### src/rtl/shift_reg_seq.sv
// shift_reg_seq: N-bit parallel-load serial shift register with built-in N-shift sequencer
module shift_reg_seq #(
    parameter int             N       = 8,
    parameter logic [N-1:0]   RST_VAL = '0,
    localparam int            CNT_W   = $clog2(N + 1)
) (
    input  logic             i_clk,
    input  logic             i_rst,
    input  logic             ld,
    input  logic [N-1:0]     d_in,
    input  logic             start,
    input  logic             dir,
    input  logic             ser_in,
    output logic             ser_out,
    output logic [N-1:0]     q,
    output logic             busy,
    output logic             done,
    output logic [CNT_W-1:0] bit_cnt
);
    typedef enum logic [1:0] {IDLE, SHIFT, DONE} state_t;
    state_t           state_q, state_d;
    logic [N-1:0]     q_q, q_d;
    logic [CNT_W-1:0] cnt_q, cnt_d;
    logic             dir_q, dir_d;
    // next-state: load/start only in IDLE, one shift per edge in SHIFT, one-cycle DONE
    always_comb begin
        state_d = state_q;
        q_d     = q_q;
        cnt_d   = cnt_q;
        dir_d   = dir_q;
        case (state_q)
            IDLE: begin
                if (ld) begin
                    q_d = d_in;
                end else if (start) begin
                    dir_d   = dir;
                    cnt_d   = '0;
                    state_d = SHIFT;
                end
            end
            SHIFT: begin
                q_d     = dir_q ? {q_q[N-2:0], ser_in} : {ser_in, q_q[N-1:1]};
                cnt_d   = cnt_q + CNT_W'(1);
                state_d = (cnt_q == CNT_W'(N - 1)) ? DONE : SHIFT;
            end
            DONE: begin
                cnt_d   = '0;
                state_d = IDLE;
            end
            default: state_d = IDLE;
        endcase
    end
    // state registers; reset aborts any operation immediately
    always_ff @(posedge i_clk or posedge i_rst) begin
        if (i_rst) begin
            state_q <= IDLE;
            q_q     <= RST_VAL;
            cnt_q   <= '0;
            dir_q   <= 1'b0;
        end else begin
            state_q <= state_d;
            q_q     <= q_d;
            cnt_q   <= cnt_d;
            dir_q   <= dir_d;
        end
    end
    assign q       = q_q;
    assign ser_out = dir_q ? q_q[N-1] : q_q[0];
    assign busy    = (state_q == SHIFT);
    assign done    = (state_q == DONE);
    assign bit_cnt = cnt_q;
endmodule

### config.mk
export PLATFORM = asap7
export DESIGN_NAME = shift_reg_seq
export DESIGN_NICKNAME = d
export VERILOG_FILES = /design/src/rtl/shift_reg_seq.sv
export SDC_FILE = /design/constraint.sdc
export NUM_CORES = 1
export LEC_CHECK = 0
export BUFFER_PORTS_ARGS = -buffer_cell BUFx2_ASAP7_75t_R
export CAP_MARGIN = 20
export CORE_ASPECT_RATIO = 1.75
export CORE_MARGIN = 0.5
export CORE_UTILIZATION = 35
export CORNER = TC
export CTS_CLUSTER_SIZE = 24
export DETAILED_ROUTE_END_ITERATION = 12
export HOLD_SLACK_MARGIN = 8.0
export PLACE_DENSITY_LB_ADDON = 0.05
export SYNTH_ARGS = -nofsm -noshare
export SYNTH_HDL_FRONTEND = slang
export SYNTH_SLANG_ARGS = --single-unit
### constraint.sdc
# times in ps, capacitances in fF
create_clock -name i_clk -period 270 [get_ports i_clk]
set_clock_uncertainty 15 [all_clocks]
set_input_delay 27 -clock i_clk [delete_from_list [all_inputs] [get_ports i_clk]]
set_output_delay 27 -clock i_clk [all_outputs]
set_load 10 [all_outputs]
# Word-level counts from Yosys, hierarchy flattened
# Index checks and enable logic that the tools add are counted.
# W data, S select, Z words.
totals:
  regBits: 15
  inputBits: 14
  output_inout_bits: 15
  elab_cells: 30
op_classes:
  n_addsub: 1
  eq_ne: 6
  n_mux: 11
  bitwise_logic: 1
  reduce_logical: 7
op_table:
  columns: ["op", "count"]
  rows:
  - ["$mux W8", 2]
  - ["$pmux W8 S2", 1]
  - ["$pmux W4 S3", 1]
  - ["$mux W4", 2]
  - ["$mux W2", 3]
  - ["$ne A2 B2 Y1 const B", 3]
  - ["$reduce_and A3 Y1", 2]
  - ["$add A4 B1 Y4 const B", 1]
  - ["$eq A4 B3 Y1 const B", 1]
  - ["$pmux W2 S2", 1]
  - ["$reduce_and A2 Y1", 2]
  - ["$reduce_bool A3 Y1", 1]
  - ["$eq A2 B1 Y1 const B", 1]
  - ["$eq A2 B2 Y1 const B", 1]
  - ["$logic_not A2 Y1", 1]
  - ["$reduce_bool A2 Y1", 1]
  - ["$mux W1", 1]
  - ["$not A1 Y1", 1]

# Logic depth before layout (Yosys ltp)
# Gate-level depths: netlist of run 1.
depth:
  depth_word: 3
  mapped_depth: 6
  mapped_depth_nobuf: 5

# Worst setup path after synthesis of run 1
# OpenSTA, ideal clock, no wires.
synth_path:
  path_type: "reg-to-reg"
  startpoint: "register state_q[0]"
  endpoint: "register q_q[2], in the netlist q[2]"
  setup_ps: 8.6
  arrival_ps: 219.8
  t_required_ps: 246.4
  slack_ps: 26.6
  path_stages_with_launch: 7
  n_path_buf: 1
  synth_period_minus_slack_ps: 243.4
  cell_sequence: "DFFASRHQNx1 > INVx4 > NAND2x2 > INVx3 > BUFx6f > OA211x2 > AO221x2"
synth_between:
  elab_chain_len: 3
synth_rtl:
  columns: ["element", "line", "rtl"]
  rows:
  - ["start, declared", "21", "state_t state_q, state_d;"]
  - ["start signal, assigned", "61", "state_q <= state_d;"]
  - ["$eq A2 B1 Y1 (*)", null, null]
  - ["via busy", "16", "output logic busy,"]
  - ["$reduce_bool A2 Y1 (no source line)", null, null]
  - ["$reduce_and A2 Y1 (no source line)", null, null]
  - ["end signal, assigned", "62", "q_q <= q_d;"]
  - ["end, declared", "22", "logic [N-1:0] q_q, q_d;"]
# The timed path passes the listed nets; every way through them passes the cells marked *.
# A chain may end at the register's enable or synchronous reset.

# Worst setup path after layout of run 1
layout_path:
  startpoint: "register state_q[0]"
  endpoint: "output busy"
layout_between:
  elab_chain_len: 1
layout_rtl:
  columns: ["element", "line", "rtl"]
  rows:
  - ["$eq A2 B1 Y1", "69", "assign busy = (state_q == SHIFT);"]
  - ["end, declared", "16", null]
# Every way passes these cells.

==> results of run 1 <==
[critical path: cells and delay by family, from the launching register on]
kind,cells,cell delay (ps)
flip-flops,1,77
AND/OR/NAND/NOR,1,17
buffers and inverters,3,76
[layout make-up]
class	count	area (um2)
fillers	264	20.1
multi-input cells	61	6.90
flip-flops and latches	15	5.69
repair buffers	44	3.40
well taps	62	1.81
inverters	19	0.933
tie cells	15	0.656
clock buffers	4	0.292
[sequential cells by signal, indices dropped and copies added, names as in the netlist]
register  cells
q             8
bit_cnt       4
dir_q         1
state_q       2
[routing by layer]
| metal | GRT usage | share of wire | up-vias |
|---|---|---|---|
| M4 | 0.0154 | 0.053 | 22 |
| M7 | 0 | 0 | - |
| M5 | 0.0263 | 0.037 | 0 |
| M6 | 0 | 0 | 0 |
| M3 | 0.182 | 0.58 | 59 |
| M1 | - | - | 452 |
| M2 | 0.139 | 0.33 | 641 |
[stage by stage]
| step | worst slack, ps | cell area (um2) | instances |
|---|---|---|---|
| 2_1_floorplan | 26.6 | 14.8 | 115 |
| 3_3_place_gp | 39.0 | 18.5 | 205 |
| 3_5_place_dp | 38.1 | 18.5 | 205 |
| 4_1_cts | 0.421 | 19.3 | 216 |
| 5_1_grt | 3.78 | 19.7 | 220 |
| 6_report | 11.6 | 19.7 | 220 |
[cell usage after synthesis]
library cell	number
TIEHIx1_ASAP7_75t_R	1
BUFx3_ASAP7_75t_R	2
OA21x2_ASAP7_75t_R	4
INVx1_ASAP7_75t_R	15
NAND2x1_ASAP7_75t_R	9
AO22x1_ASAP7_75t_R	7
OAI21x1_ASAP7_75t_R	2
INVx2_ASAP7_75t_R	2
AO21x1_ASAP7_75t_R	7
INVx3_ASAP7_75t_R	1
NAND2x2_ASAP7_75t_R	1
AND4x2_ASAP7_75t_R	1
BUFx6f_ASAP7_75t_R	3
AND2x2_ASAP7_75t_R	5
NOR2x1_ASAP7_75t_R	4
AO211x2_ASAP7_75t_R	1
OR4x1_ASAP7_75t_R	1
DFFASRHQNx1_ASAP7_75t_R	15
OA22x2_ASAP7_75t_R	1
INVx4_ASAP7_75t_R	1
AND3x1_ASAP7_75t_R	3
AO221x2_ASAP7_75t_R	7
AOI211x1_ASAP7_75t_R	1
AO221x1_ASAP7_75t_R	1
OA211x2_ASAP7_75t_R	6
[how the worst max path moves through the flow]
stage / end / slack, ps / cells past startpoint / startpoint
after CTS: busy / 0.4 / 3 / state_q[1]
after detailed placement: q[1] / 38 / 4 / state_q[1]
after floorplan: q[2] / 27 / 6 / state_q[0]
after global placement: q[1] / 39 / 4 / state_q[1]
final: busy / 12 / 4 / state_q[0]
after global routing: busy / 4 / 4 / state_q[0]
[kinds of logic after synthesis]
| logic type | Yosys count | synth area share |
|---|---|---|
| other | 1 | 0.00309 |
| DFF | 15 | 0.401 |
| and+or+nand+nor | 24 | 0.155 |
| buffers and inverters | 24 | 0.109 |
| AOI/OAI and AO/OA | 37 | 0.331 |
[power by group]
group	switching, mW	internal, mW
registers	0.0296	0.112
clock network	0.0220	0.0151
logic	0.247	0.152
[repair_timing]
action                                 in CTS  in global routing
hold buffers                                6                  3
setup buffers                               1                  1
endpoints found under the hold margin      20                  3
cloned                                      0                  0
resized for setup                           1                  1
setup endpoints to repair                   1                  2
==> impl_table.tex, run 1 <==
\begin{tabular}{lr}
\hline
Metric & Value \\
\hline
\multicolumn{2}{l}{\textbf{Floorplan}} \\
\quad Count of boundary I/O pins & 29 \\
\quad Initial core utilization & 0.356 \\
\quad Number of rows created at floorplan & 31 \\
\quad Die height & 9.42 um \\
\quad Chip Width & 5.81 um \\
\quad Core region area & 39.8 um2 \\
\quad Overall die area & 54.7 um2 \\
\multicolumn{2}{l}{\textbf{Timing}} \\
\quad Setup repair after global routing missed its margin & no \\
\quad Final setup fails & 0 \\
\quad Transition at the pin with the smallest max-transition slack & 133 ps \\
\quad F\_max & 3870 MHz \\
\quad Minimum clock period & 258 ps \\
\quad Remaining max-slew budget at the tightest pin & 0.585 \\
\quad Final worst-path cycle share & 0.957 \\
\quad Final setup TNS & 0 ps \\
\quad Max Transition Viols Final & 0 \\
\quad Final hold slack & 8.74 ps \\
\quad Final Hold Vio Count & 0 \\
\multicolumn{2}{l}{\textbf{Critical path}} \\
\quad Endpoint of the lowest-slack register-to-register path & bit\_cnt[1] \\
\quad Critical path required time & 228 ps \\
\quad Max stage delay on crit path & 78 ps \\
\quad Endpoint kind of the worst setup timing path & primary output \\
\quad Startpoint of the most critical register-to-register path & state\_q[1] \\
\quad Worst Reg-to-Reg Cells & 6 \\
\quad Slowest cell on the critical path & DFFASRHQNx1\_ASAP7\_75t\_R \\
\quad Worst-path fanout max & 11 \\
\quad Startpoint type of the worst setup path & flop \\
\quad Worst EP arrival & 216 ps \\
\quad Worst R2R Setup Slack & 29 ps \\
\quad Crit path cell chain & INVx4 -> NAND2x2 -> INVx3 -> BUFx3 \\
\quad Path type of the worst setup path & reg -> out \\
\multicolumn{2}{l}{\textbf{Drt}} \\
\quad Via-per-instance ratio & 5.34 \\
\quad Number of vias in the routed layout & 1174 \\
\quad Detailed-route DRC error count & 0 \\
\quad Detailed router's first-iteration violation count & 28 \\
\quad Router iterations before antenna repair & 4 \\
\quad Detailed Route WL & 323 um \\
\quad Detailed-routed wire length on M4 & 17 um \\
\quad Routed length per instance & 1.47 um \\
\quad M2 Wirelength & 107 um \\
\quad Wire length on M3 & 186 um \\
\quad Post-route antenna net violation count & 0 \\
\multicolumn{2}{l}{\textbf{Clocking}} \\
\quad TritonCTS clock tree & built \\
\quad CTS buffer count & 3 \\
\quad Sink count of the clock tree & 15 \\
\quad Clock root buffer & BUFx2\_ASAP7\_75t\_R \\
\quad \# H-tree levels & 1 \\
\quad Clock transition at the registers of the reported paths & 29 ps \\
\quad Clock network latency to the later pin of the worst-skew pair & 44 ps \\
\quad Number of buffers on the longest clock path & 2 \\
\multicolumn{2}{l}{\textbf{Global routing}} \\
\quad Overall routing resource usage & 0.0759 \\
\quad First-pass GRT wire length & 503 um \\
\quad Number of global-route vias before repair & 1146 \\
\quad Global route overflow & 0 \\
\quad Maximum number of pins on one net before global-route repair & 16 \\
\multicolumn{2}{l}{\textbf{Placed design}} \\
\quad Half-perimeter wire length after placement & 246 um \\
\quad Final weighted congestion of routability-driven global placement & 0.505 \\
\quad Number of input and output port buffers inserted & 28 \\
\multicolumn{2}{l}{\textbf{Final layout}} \\
\quad Growth of design area from synthesis to finish & 38.8\% \\
\quad Commonest non-fill, non-tap cell in the layout & BUFx2\_ASAP7\_75t\_R \\
\quad Fin nets & 173 \\
\quad Final core occ & 0.495 \\
\quad Final antenna diode count & 0 \\
\quad Top library cells by usage in the layout, fill and taps aside & BUFx2\_ASAP7\_75t\_R (39), INVx1\_ASAP7\_75t\_R (15), DFFASRHQNx1\_ASAP7\_75t\_R (15), TIEHIx1\_ASAP7\_75t\_R (15), NAND2x1\_ASAP7\_75t\_R (9) \\
\quad Fraction of layout instances using a drive strength above 1 & 0.494 \\
\multicolumn{2}{l}{\textbf{Yosys}} \\
\quad Top area cells in the synthesized netlist & DFFASRHQNx1\_ASAP7\_75t\_R (40\%), AO221x2\_ASAP7\_75t\_R (7.9\%), AO22x1\_ASAP7\_75t\_R (6.5\%) \\
\quad Cell taking the most area after synthesis & DFFASRHQNx1\_ASAP7\_75t\_R \\
\quad Number of distinct library cells after synthesis & 25 \\
\quad Average cell area after synthesis & 0.140 um2 \\
\quad Number of warnings issued by yosys & 1 \\
\quad Synth Instances & 101 \\
\quad Synth top area share & 0.401 \\
\quad Cell area after synthesis & 14.2 um2 \\
\quad Post-synthesis register bit count & 15 \\
\quad Share of the yosys chip area belonging to registers & 0.401 \\
\multicolumn{2}{l}{\textbf{Outcome}} \\
\quad Outcome & complete, no violations \\
\multicolumn{2}{l}{\textbf{Power}} \\
\quad Largest voltage drop on the vdd net & 8.30 mV \\
\quad Pleak & 12.5 nW \\
\quad Total power & 0.578 mW \\
\quad Power per unit of standard cell area & 29400 nW/um2 \\
\multicolumn{2}{l}{\textbf{Flow run}} \\
\quad Max Cap Viol & 0 \\
\multicolumn{2}{l}{\textbf{Min path}} \\
\quad Worst hold path class & in -> async \\
\hline
\end{tabular}
No activity file was read; power rests on OpenSTA's default activity.
==> run 2: changes to the inputs <==
--- a/config.mk
+++ b/config.mk
@@ -8,7 +8,6 @@
 export BUFFER_PORTS_ARGS = -buffer_cell BUFx2_ASAP7_75t_R
 export CAP_MARGIN = 20
 export CORE_ASPECT_RATIO = 1.75
-export CORE_MARGIN = 0.5
 export CORE_UTILIZATION = 35
 export CORNER = TC
 export CTS_CLUSTER_SIZE = 24
==> impl_table.tex, run 2 (synthesized netlist as in run 1, its figures left out) <==
\begin{tabular}{lr}
\hline
Metric & Value \\
\hline
\multicolumn{2}{l}{\textbf{Clocking}} \\
\quad \# H-tree levels & 1 (unchanged) \\
\quad CTS buffer count & 3 (unchanged) \\
\quad TritonCTS clock tree & built \\
\quad Sink count of the clock tree & 15 (unchanged) \\
\quad Number of buffers on the longest clock path & 2 (unchanged) \\
\quad Clock transition at the registers of the reported paths & 28 ps (about the same) \\
\quad Clock network latency to the later pin of the worst-skew pair & 43 ps (about the same) \\
\quad Clock root buffer & BUFx2\_ASAP7\_75t\_R \\
\multicolumn{2}{l}{\textbf{Drt}} \\
\quad Routed length per instance & 1.55 um (+5.5\%) \\
\quad Number of vias in the routed layout & 1157 (-1.4\%) \\
\quad Top layer used by detailed routing & M5 \\
\quad Post-route antenna net violation count & 0 (unchanged) \\
\quad Detailed-routed wire length on M4 & 33 um (+94\%) \\
\quad Detailed-route DRC error count & 0 (unchanged) \\
\quad Wire length on M3 & 185 um (-0.54\%) \\
\quad Via-per-instance ratio & 5.38 (+0.84\%) \\
\quad Detailed Route WL & 333 um (+3.1\%) \\
\quad Detailed router's first-iteration violation count & 28 (unchanged) \\
\quad Router iterations before antenna repair & 5 (+1) \\
\quad M2 Wirelength & 96 um (-10\%) \\
\multicolumn{2}{l}{\textbf{Min path}} \\
\quad Worst hold path class & in -> reg \\
\quad Worst min-delay path startpoint & d\_in[4] \\
\quad Worst hold stages & 3 \\
\quad Min-Delay Endpoint & q[4] \\
\multicolumn{2}{l}{\textbf{Power}} \\
\quad Switching power summed over all nets & 0.300 mW (+0.45\%) \\
\quad Cell internal power dissipation & 0.281 mW (+0.49\%) \\
\quad Sequential share of power & 0.244 (-0.002) \\
\quad Largest voltage drop on the vdd net & 9.37 mV (+13\%) \\
\quad Fraction of power consumed by the clock network & 0.062 (-0.002) \\
\quad Combinational share of power & 0.693 (+0.003) \\
\quad Pleak & 12.3 nW (-1.6\%) \\
\quad Fraction of power spent switching nets & 0.517 (about the same) \\
\quad Power per unit of standard cell area & 30000 nW/um2 (+2.0\%) \\
\quad Total power & 0.581 mW (+0.47\%) \\
\multicolumn{2}{l}{\textbf{Final layout}} \\
\quad Growth of design area from synthesis to finish & 36.7\% \\
\quad Max reg flops & 8 (unchanged) \\
\quad Layout Cells excl Fill & 215 (-2.3\%) \\
\quad Final antenna diode count & 0 (unchanged) \\
\quad Fraction of layout instances using a drive strength above 1 & 0.484 (-0.00980) \\
\quad FILL cells & 255 (-3.4\%) \\
\quad Commonest non-fill, non-tap cell in the layout & BUFx2\_ASAP7\_75t\_R \\
\quad Final core occ & 0.503 (+0.00891) \\
\quad Fin nets & 170 (-1.7\%) \\
\quad Top library cells by usage in the layout, fill and taps aside & BUFx2\_ASAP7\_75t\_R (35), INVx1\_ASAP7\_75t\_R (15), DFFASRHQNx1\_ASAP7\_75t\_R (15), TIEHIx1\_ASAP7\_75t\_R (15) \\
\quad Design Area, Final & 19.4 um2 (-1.5\%) \\
\multicolumn{2}{l}{\textbf{Critical path}} \\
\quad Critical path required time & 228 ps (about the same) \\
\quad Crit path cell chain & BUFx3 -> INVx1 -> AND2x2 -> BUFx4f \\
\quad Max stage delay on crit path & 83 ps (+5 ps) \\
\quad Endpoint kind of the worst setup timing path & primary output \\
\quad Worst EP arrival & 220 ps (+4 ps) \\
\quad Path type of the worst setup path & reg -> out \\
\quad Delay-heaviest family, CP & flip-flops \\
\quad Startpoint type of the worst setup path & flop \\
\quad Worst Reg-to-Reg Cells & 6 (unchanged) \\
\quad Slowest cell on the critical path & DFFASRHQNx1\_ASAP7\_75t\_R \\
\quad Worst-path fanout max & 5 (-6) \\
\quad Worst R2R Setup Slack & 23 ps (-6 ps) \\
\quad Endpoint of the lowest-slack register-to-register path & bit\_cnt[1] \\
\quad Total number of cells along the worst setup path & 4 (unchanged) \\
\quad Startpoint of the most critical register-to-register path & state\_q[1] \\
\quad Number of buffer and inverter instances along the worst setup path & 3 (unchanged) \\
\multicolumn{2}{l}{\textbf{Placed design}} \\
\quad Worst setup slack before clock tree synthesis & 37.6 ps (-0.519 ps) \\
\quad Cell Area, Placed & 18.4 um2 (-0.63\%) \\
\quad Final weighted congestion of routability-driven global placement & 0.531 (+5.1\%) \\
\quad Number of input and output port buffers inserted & 28 (unchanged) \\
\quad Placed instance count & 203 (-0.98\%) \\
\quad Half-perimeter wire length after placement & 262 um (+6.6\%) \\
\multicolumn{2}{l}{\textbf{Flow run}} \\
\quad Max Cap Viol & 0 (unchanged) \\
\multicolumn{2}{l}{\textbf{Global routing}} \\
\quad Global route overflow & 0 (unchanged) \\
\quad First-pass GRT wire length & 546 um (+8.5\%) \\
\quad Overall routing resource usage & 0.0622 (-0.0137) \\
\quad Maximum number of pins on one net before global-route repair & 16 (unchanged) \\
\quad Number of global-route vias before repair & 1183 (+3.2\%) \\
\multicolumn{2}{l}{\textbf{Timing}} \\
\quad Setup repair after global routing missed its margin & no \\
\quad Transition at the pin with the smallest max-transition slack & 133 ps (-0.310 ps) \\
\quad Final Hold Vio Count & 0 (unchanged) \\
\quad Minimum clock period & 262 ps (+3.79 ps) \\
\quad Final hold slack & 10.4 ps (+1.66 ps) \\
\quad Final setup TNS & 0 ps (unchanged) \\
\quad Final worst-path cycle share & 0.971 (+0.0140) \\
\quad Final critical-path setup slack & 7.84 ps (-3.79 ps) \\
\quad Max Transition Viols Final & 0 (unchanged) \\
\quad Remaining max-slew budget at the tightest pin & 0.586 (+0.000970) \\
\quad Final setup fails & 0 (unchanged) \\
\quad F\_max & 3810 MHz (-1.4\%) \\
\multicolumn{2}{l}{\textbf{Floorplan}} \\
\quad Die height & 10.4 um (+11\%) \\
\quad Core region area & 38.5 um2 (-3.2\%) \\
\quad Overall die area & 70.9 um2 (+30\%) \\
\quad Count of boundary I/O pins & 29 (unchanged) \\
\quad Chip Width & 6.81 um (+17\%) \\
\quad Number of rows created at floorplan & 30 (-3.2\%) \\
\quad Initial core utilization & 0.368 (+0.0119) \\
\multicolumn{2}{l}{\textbf{Outcome}} \\
\quad Outcome & complete, no violations \\
\hline
\end{tabular}
==> run 2: changes by cell type in the layout (fill, tap and decap cells not counted) <==
cell / change
BUFx2_ASAP7_75t_R: -4
BUFx6f_ASAP7_75t_R: -1
BUFx3_ASAP7_75t_R: +1
BUFx4f_ASAP7_75t_R: +1
==> run 2: power groups by stage <==
stage / Clock, mW / Combinational [mW] / Sequential (mW)
3_5_place_dp: 0 / 0.393 / 0.144
2_1_floorplan: 0 / 0.339 / 0.142
3_3_place_gp: 0 / 0.393 / 0.144
4_1_cts: 0.0374 / 0.397 / 0.142
6_report: 0.0362 / 0.402 / 0.142
5_1_grt: 0.0394 / 0.420 / 0.144
==> run 2: per-layer routing <==
layer,vias to the layer above,track usage
M3,63,0.143
M4,20,0.0175
M7,-,0
M6,0,0
M1,446,-
M2,628,0.111
M5,0,0.0264
==> run 2: how the worst max path moves through the flow <==
stage                from  endpoint
4_1_cts        state_q[1]      done
6_report       state_q[1]      done
3_5_place_dp   state_q[1]      q[3]
5_1_grt        state_q[1]      done
3_3_place_gp   state_q[1]      q[1]
2_1_floorplan  state_q[0]      q[2]
==> run 2: area by class of cell <==
cell class / instances / area (um2) / share of cell area
clock buffer: 4 / 0.292 / 0.0150
tap: 60 / 1.75 / 0.0903
multi-input combinational: 61 / 6.90 / 0.356
tie: 15 / 0.656 / 0.0339
sequential: 15 / 5.69 / 0.293
timing repair buffer: 41 / 3.16 / 0.163
inverter: 19 / 0.933 / 0.0482
==> run 2: tightest hold or removal path, cell delays in order <==
cell                 delay (ps)
BUFx2_ASAP7_75t_R            15
AO22x1_ASAP7_75t_R           18
AO221x2_ASAP7_75t_R          27
==> run 2: repair_timing <==
| item | CTS | global route |
|---|---|---|
| cloned | 0 | 0 |
| pin swaps | 0 | 1 |
| gates resized for setup | 1 | 1 |
| endpoints found under the setup margin | 1 | 2 |
| setup buffers | 1 | 3 |
| hold buffers | 4 | 0 |
| hold endpoints to repair | 18 | 0 |
==> run 3: changes to the inputs <==
--- a/config.mk
+++ b/config.mk
@@ -13,7 +13,7 @@
 export CTS_CLUSTER_SIZE = 24
 export DETAILED_ROUTE_END_ITERATION = 12
 export HOLD_SLACK_MARGIN = 8.0
-export PLACE_DENSITY_LB_ADDON = 0.05
+export PLACE_DENSITY = 0.63
 export SYNTH_ARGS = -nofsm -noshare
 export SYNTH_HDL_FRONTEND = slang
 export SYNTH_SLANG_ARGS = --single-unit
==> impl_table.tex, run 3 (synthesized netlist as in run 1, its figures left out) <==
\begin{tabular}{lr}
\hline
Metric & Value \\
\hline
\multicolumn{2}{l}{\textbf{Timing}} \\
\quad Final setup fails & 0 (unchanged) \\
\quad Final Hold Vio Count & 0 (unchanged) \\
\quad Remaining max-slew budget at the tightest pin & 0.601 (+0.0153) \\
\quad Final hold slack & 11.3 ps (+0.877 ps) \\
\quad F\_max & 3840 MHz (+0.72\%) \\
\quad Minimum clock period & 260 ps (-1.87 ps) \\
\quad Setup repair after global routing missed its margin & no \\
\quad Max Transition Viols Final & 0 (unchanged) \\
\quad Final worst-path cycle share & 0.964 (-0.00691) \\
\quad Final critical-path setup slack & 9.71 ps (+1.87 ps) \\
\quad Transition at the pin with the smallest max-transition slack & 128 ps (-4.91 ps) \\
\quad Final setup TNS & 0 ps (unchanged) \\
\multicolumn{2}{l}{\textbf{Flow run}} \\
\quad Max Cap Viol & 0 (unchanged) \\
\multicolumn{2}{l}{\textbf{Final layout}} \\
\quad Area of combinational cells with multiple inputs & 6.90 um2 (unchanged) \\
\quad Top library cells by usage in the layout, fill and taps aside & BUFx2\_ASAP7\_75t\_R (35), INVx1\_ASAP7\_75t\_R (15), DFFASRHQNx1\_ASAP7\_75t\_R (15), TIEHIx1\_ASAP7\_75t\_R (15), NAND2x1\_ASAP7\_75t\_R (9) \\
\quad Layout Cells excl Fill & 211 (-1.9\%) \\
\quad Commonest non-fill, non-tap cell in the layout & BUFx2\_ASAP7\_75t\_R \\
\quad Area taken by flip-flops and latches & 5.69 um2 (unchanged) \\
\quad Fin nets & 166 (-2.4\%) \\
\quad Final antenna diode count & 0 (unchanged) \\
\quad Final core occ & 0.495 (-0.00833) \\
\quad Fraction of layout instances using a drive strength above 1 & 0.470 (-0.0137) \\
\quad Design Area, Final & 19.1 um2 (-1.7\%) \\
\quad Max reg flops & 8 (unchanged) \\
\quad FILL cells & 219 (-14\%) \\
\quad Growth of design area from synthesis to finish & 34.5\% \\
\multicolumn{2}{l}{\textbf{Clocking}} \\
\quad Number of buffers on the longest clock path & 2 (unchanged) \\
\quad TritonCTS clock tree & built \\
\quad CTS buffer count & 3 (unchanged) \\
\quad Clock transition at the registers of the reported paths & 27 ps (about the same) \\
\quad Clock network latency to the later pin of the worst-skew pair & 43 ps (about the same) \\
\quad \# H-tree levels & 1 (unchanged) \\
\quad Clock root buffer & BUFx2\_ASAP7\_75t\_R \\
\quad Sink count of the clock tree & 15 (unchanged) \\
\multicolumn{2}{l}{\textbf{Drt}} \\
\quad Number of vias in the routed layout & 1159 (+0.17\%) \\
\quad Detailed-routed wire length on M4 & 32 um (-3.0\%) \\
\quad Post-route antenna net violation count & 0 (unchanged) \\
\quad Via-per-instance ratio & 5.49 (+2.1\%) \\
\quad Detailed router's first-iteration violation count & 18 (-36\%) \\
\quad Routed length per instance & 1.53 um (-1.2\%) \\
\quad M2 Wirelength & 97 um (+1.0\%) \\
\quad Router iterations before antenna repair & 3 (-2) \\
\quad Wire length on M3 & 178 um (-3.8\%) \\
\quad Detailed-route DRC error count & 0 (unchanged) \\
\quad Detailed Route WL & 323 um (-3.0\%) \\
\multicolumn{2}{l}{\textbf{Global routing}} \\
\quad Number of global-route vias before repair & 1172 (-0.93\%) \\
\quad Global route overflow & 0 (unchanged) \\
\quad First-pass GRT wire length & 520 um (-4.8\%) \\
\quad Maximum number of pins on one net before global-route repair & 16 (unchanged) \\
\quad Overall routing resource usage & 0.0591 (-0.00309) \\
\multicolumn{2}{l}{\textbf{Power}} \\
\quad Largest voltage drop on the vdd net & 10.9 mV (+16\%) \\
\quad Pleak & 11.8 nW (-3.8\%) \\
\quad Power per unit of standard cell area & 30000 nW/um2 (+0.17\%) \\
\quad Total power & 0.572 mW (-1.5\%) \\
\multicolumn{2}{l}{\textbf{Placed design}} \\
\quad Cell Area, Placed & 18.4 um2 (-0.16\%) \\
\quad Placed instance count & 202 (-0.49\%) \\
\quad Number of input and output port buffers inserted & 28 (unchanged) \\
\quad Half-perimeter wire length after placement & 260 um (-0.88\%) \\
\quad Worst setup slack before clock tree synthesis & 33.9 ps (-3.74 ps) \\
\quad Final weighted congestion of routability-driven global placement & 0.508 (-4.2\%) \\
\multicolumn{2}{l}{\textbf{Critical path}} \\
\quad Max stage delay on crit path & 75 ps (-7 ps) \\
\quad Crit path cell chain & INVx4 -> NAND2x2 -> INVx3 -> BUFx2 \\
\quad Critical path required time & 228 ps (about the same) \\
\quad Worst R2R Setup Slack & 36 ps (+13 ps) \\
\quad Delay-heaviest family, CP & buffers and inverters \\
\quad Endpoint kind of the worst setup timing path & primary output \\
\quad Path type of the worst setup path & reg -> out \\
\quad Slowest cell on the critical path & DFFASRHQNx1\_ASAP7\_75t\_R \\
\quad Endpoint of the lowest-slack register-to-register path & bit\_cnt[1] \\
\quad Worst-path fanout max & 11 (+6) \\
\quad Startpoint type of the worst setup path & flop \\
\quad Worst Reg-to-Reg Cells & 5 (-1) \\
\quad Worst EP arrival & 218 ps (-2 ps) \\
\quad Number of buffer and inverter instances along the worst setup path & 3 (unchanged) \\
\quad Startpoint of the most critical register-to-register path & state\_q[0] \\
\multicolumn{2}{l}{\textbf{Outcome}} \\
\quad Outcome & complete, no violations \\
\multicolumn{2}{l}{\textbf{Floorplan}} \\
\quad Core region area & 38.5 um2 (unchanged) \\
\quad Chip Width & 6.81 um (unchanged) \\
\quad Count of boundary I/O pins & 29 (unchanged) \\
\quad Overall die area & 70.9 um2 (unchanged) \\
\quad Initial core utilization & 0.368 (unchanged) \\
\quad Number of rows created at floorplan & 30 (unchanged) \\
\quad Die height & 10.4 um (unchanged) \\
\multicolumn{2}{l}{\textbf{Min path}} \\
\quad Worst hold path class & in -> reg \\
\quad Worst hold stages & 3 (unchanged) \\
\quad Worst min-delay path startpoint & d\_in[0] \\
\quad Min-Delay Endpoint & q[0] \\
\hline
\end{tabular}
[run 3: worst max path at each step]
stage	start	endpoint	slack [ps]	cells past startpoint
final	state_q[0]	busy	10	4
after global routing	state_q[0]	busy	1	4
after CTS	state_q[1]	done	2	4
after detailed placement	state_q[1]	bit_cnt[1]	34	5
after global placement	state_q[1]	bit_cnt[1]	37	5
after floorplan	state_q[0]	q[2]	27	6
[run 3: timing repair]
item,CTS,global route
hold buffers,4,0
endpoints found under the setup margin,2,1
hold endpoints to repair,18,0
cloned,0,0
resized for setup,0,1
setup buffers,1,0
[run 3: where the power goes]
group	switching (mW)	total (mW)	internal [mW]	leakage, nW
Sequential	0.0293	0.142	0.112	2.58
Combinational	0.248	0.395	0.146	8.97
Clock	0.0203	0.0354	0.0151	0.273
[run 3: layer usage]
layer / vias up / track usage / part of all wire
M1: 438 / - / -
M7: - / 0 / 0
M2: 632 / 0.111 / 0.30
M4: 16 / 0.0200 / 0.099
M5: 0 / 0.0241 / 0.043
M6: 0 / 0 / 0
M3: 73 / 0.129 / 0.55
[run 3: cell type report]
cell class,count,share of cell area
Multi-Input combinational cell,61,0.362
Sequential cell,15,0.298
Timing Repair Buffer,37,0.149
Tap cell,60,0.0918
Inverter,19,0.0490
Tie cell,15,0.0344
Clock buffer,4,0.0153
[run 3: worst min-delay path, stage by stage]
cell,delay [ps]
BUFx2_ASAP7_75t_R,15
AO22x1_ASAP7_75t_R,18
AO221x2_ASAP7_75t_R,27
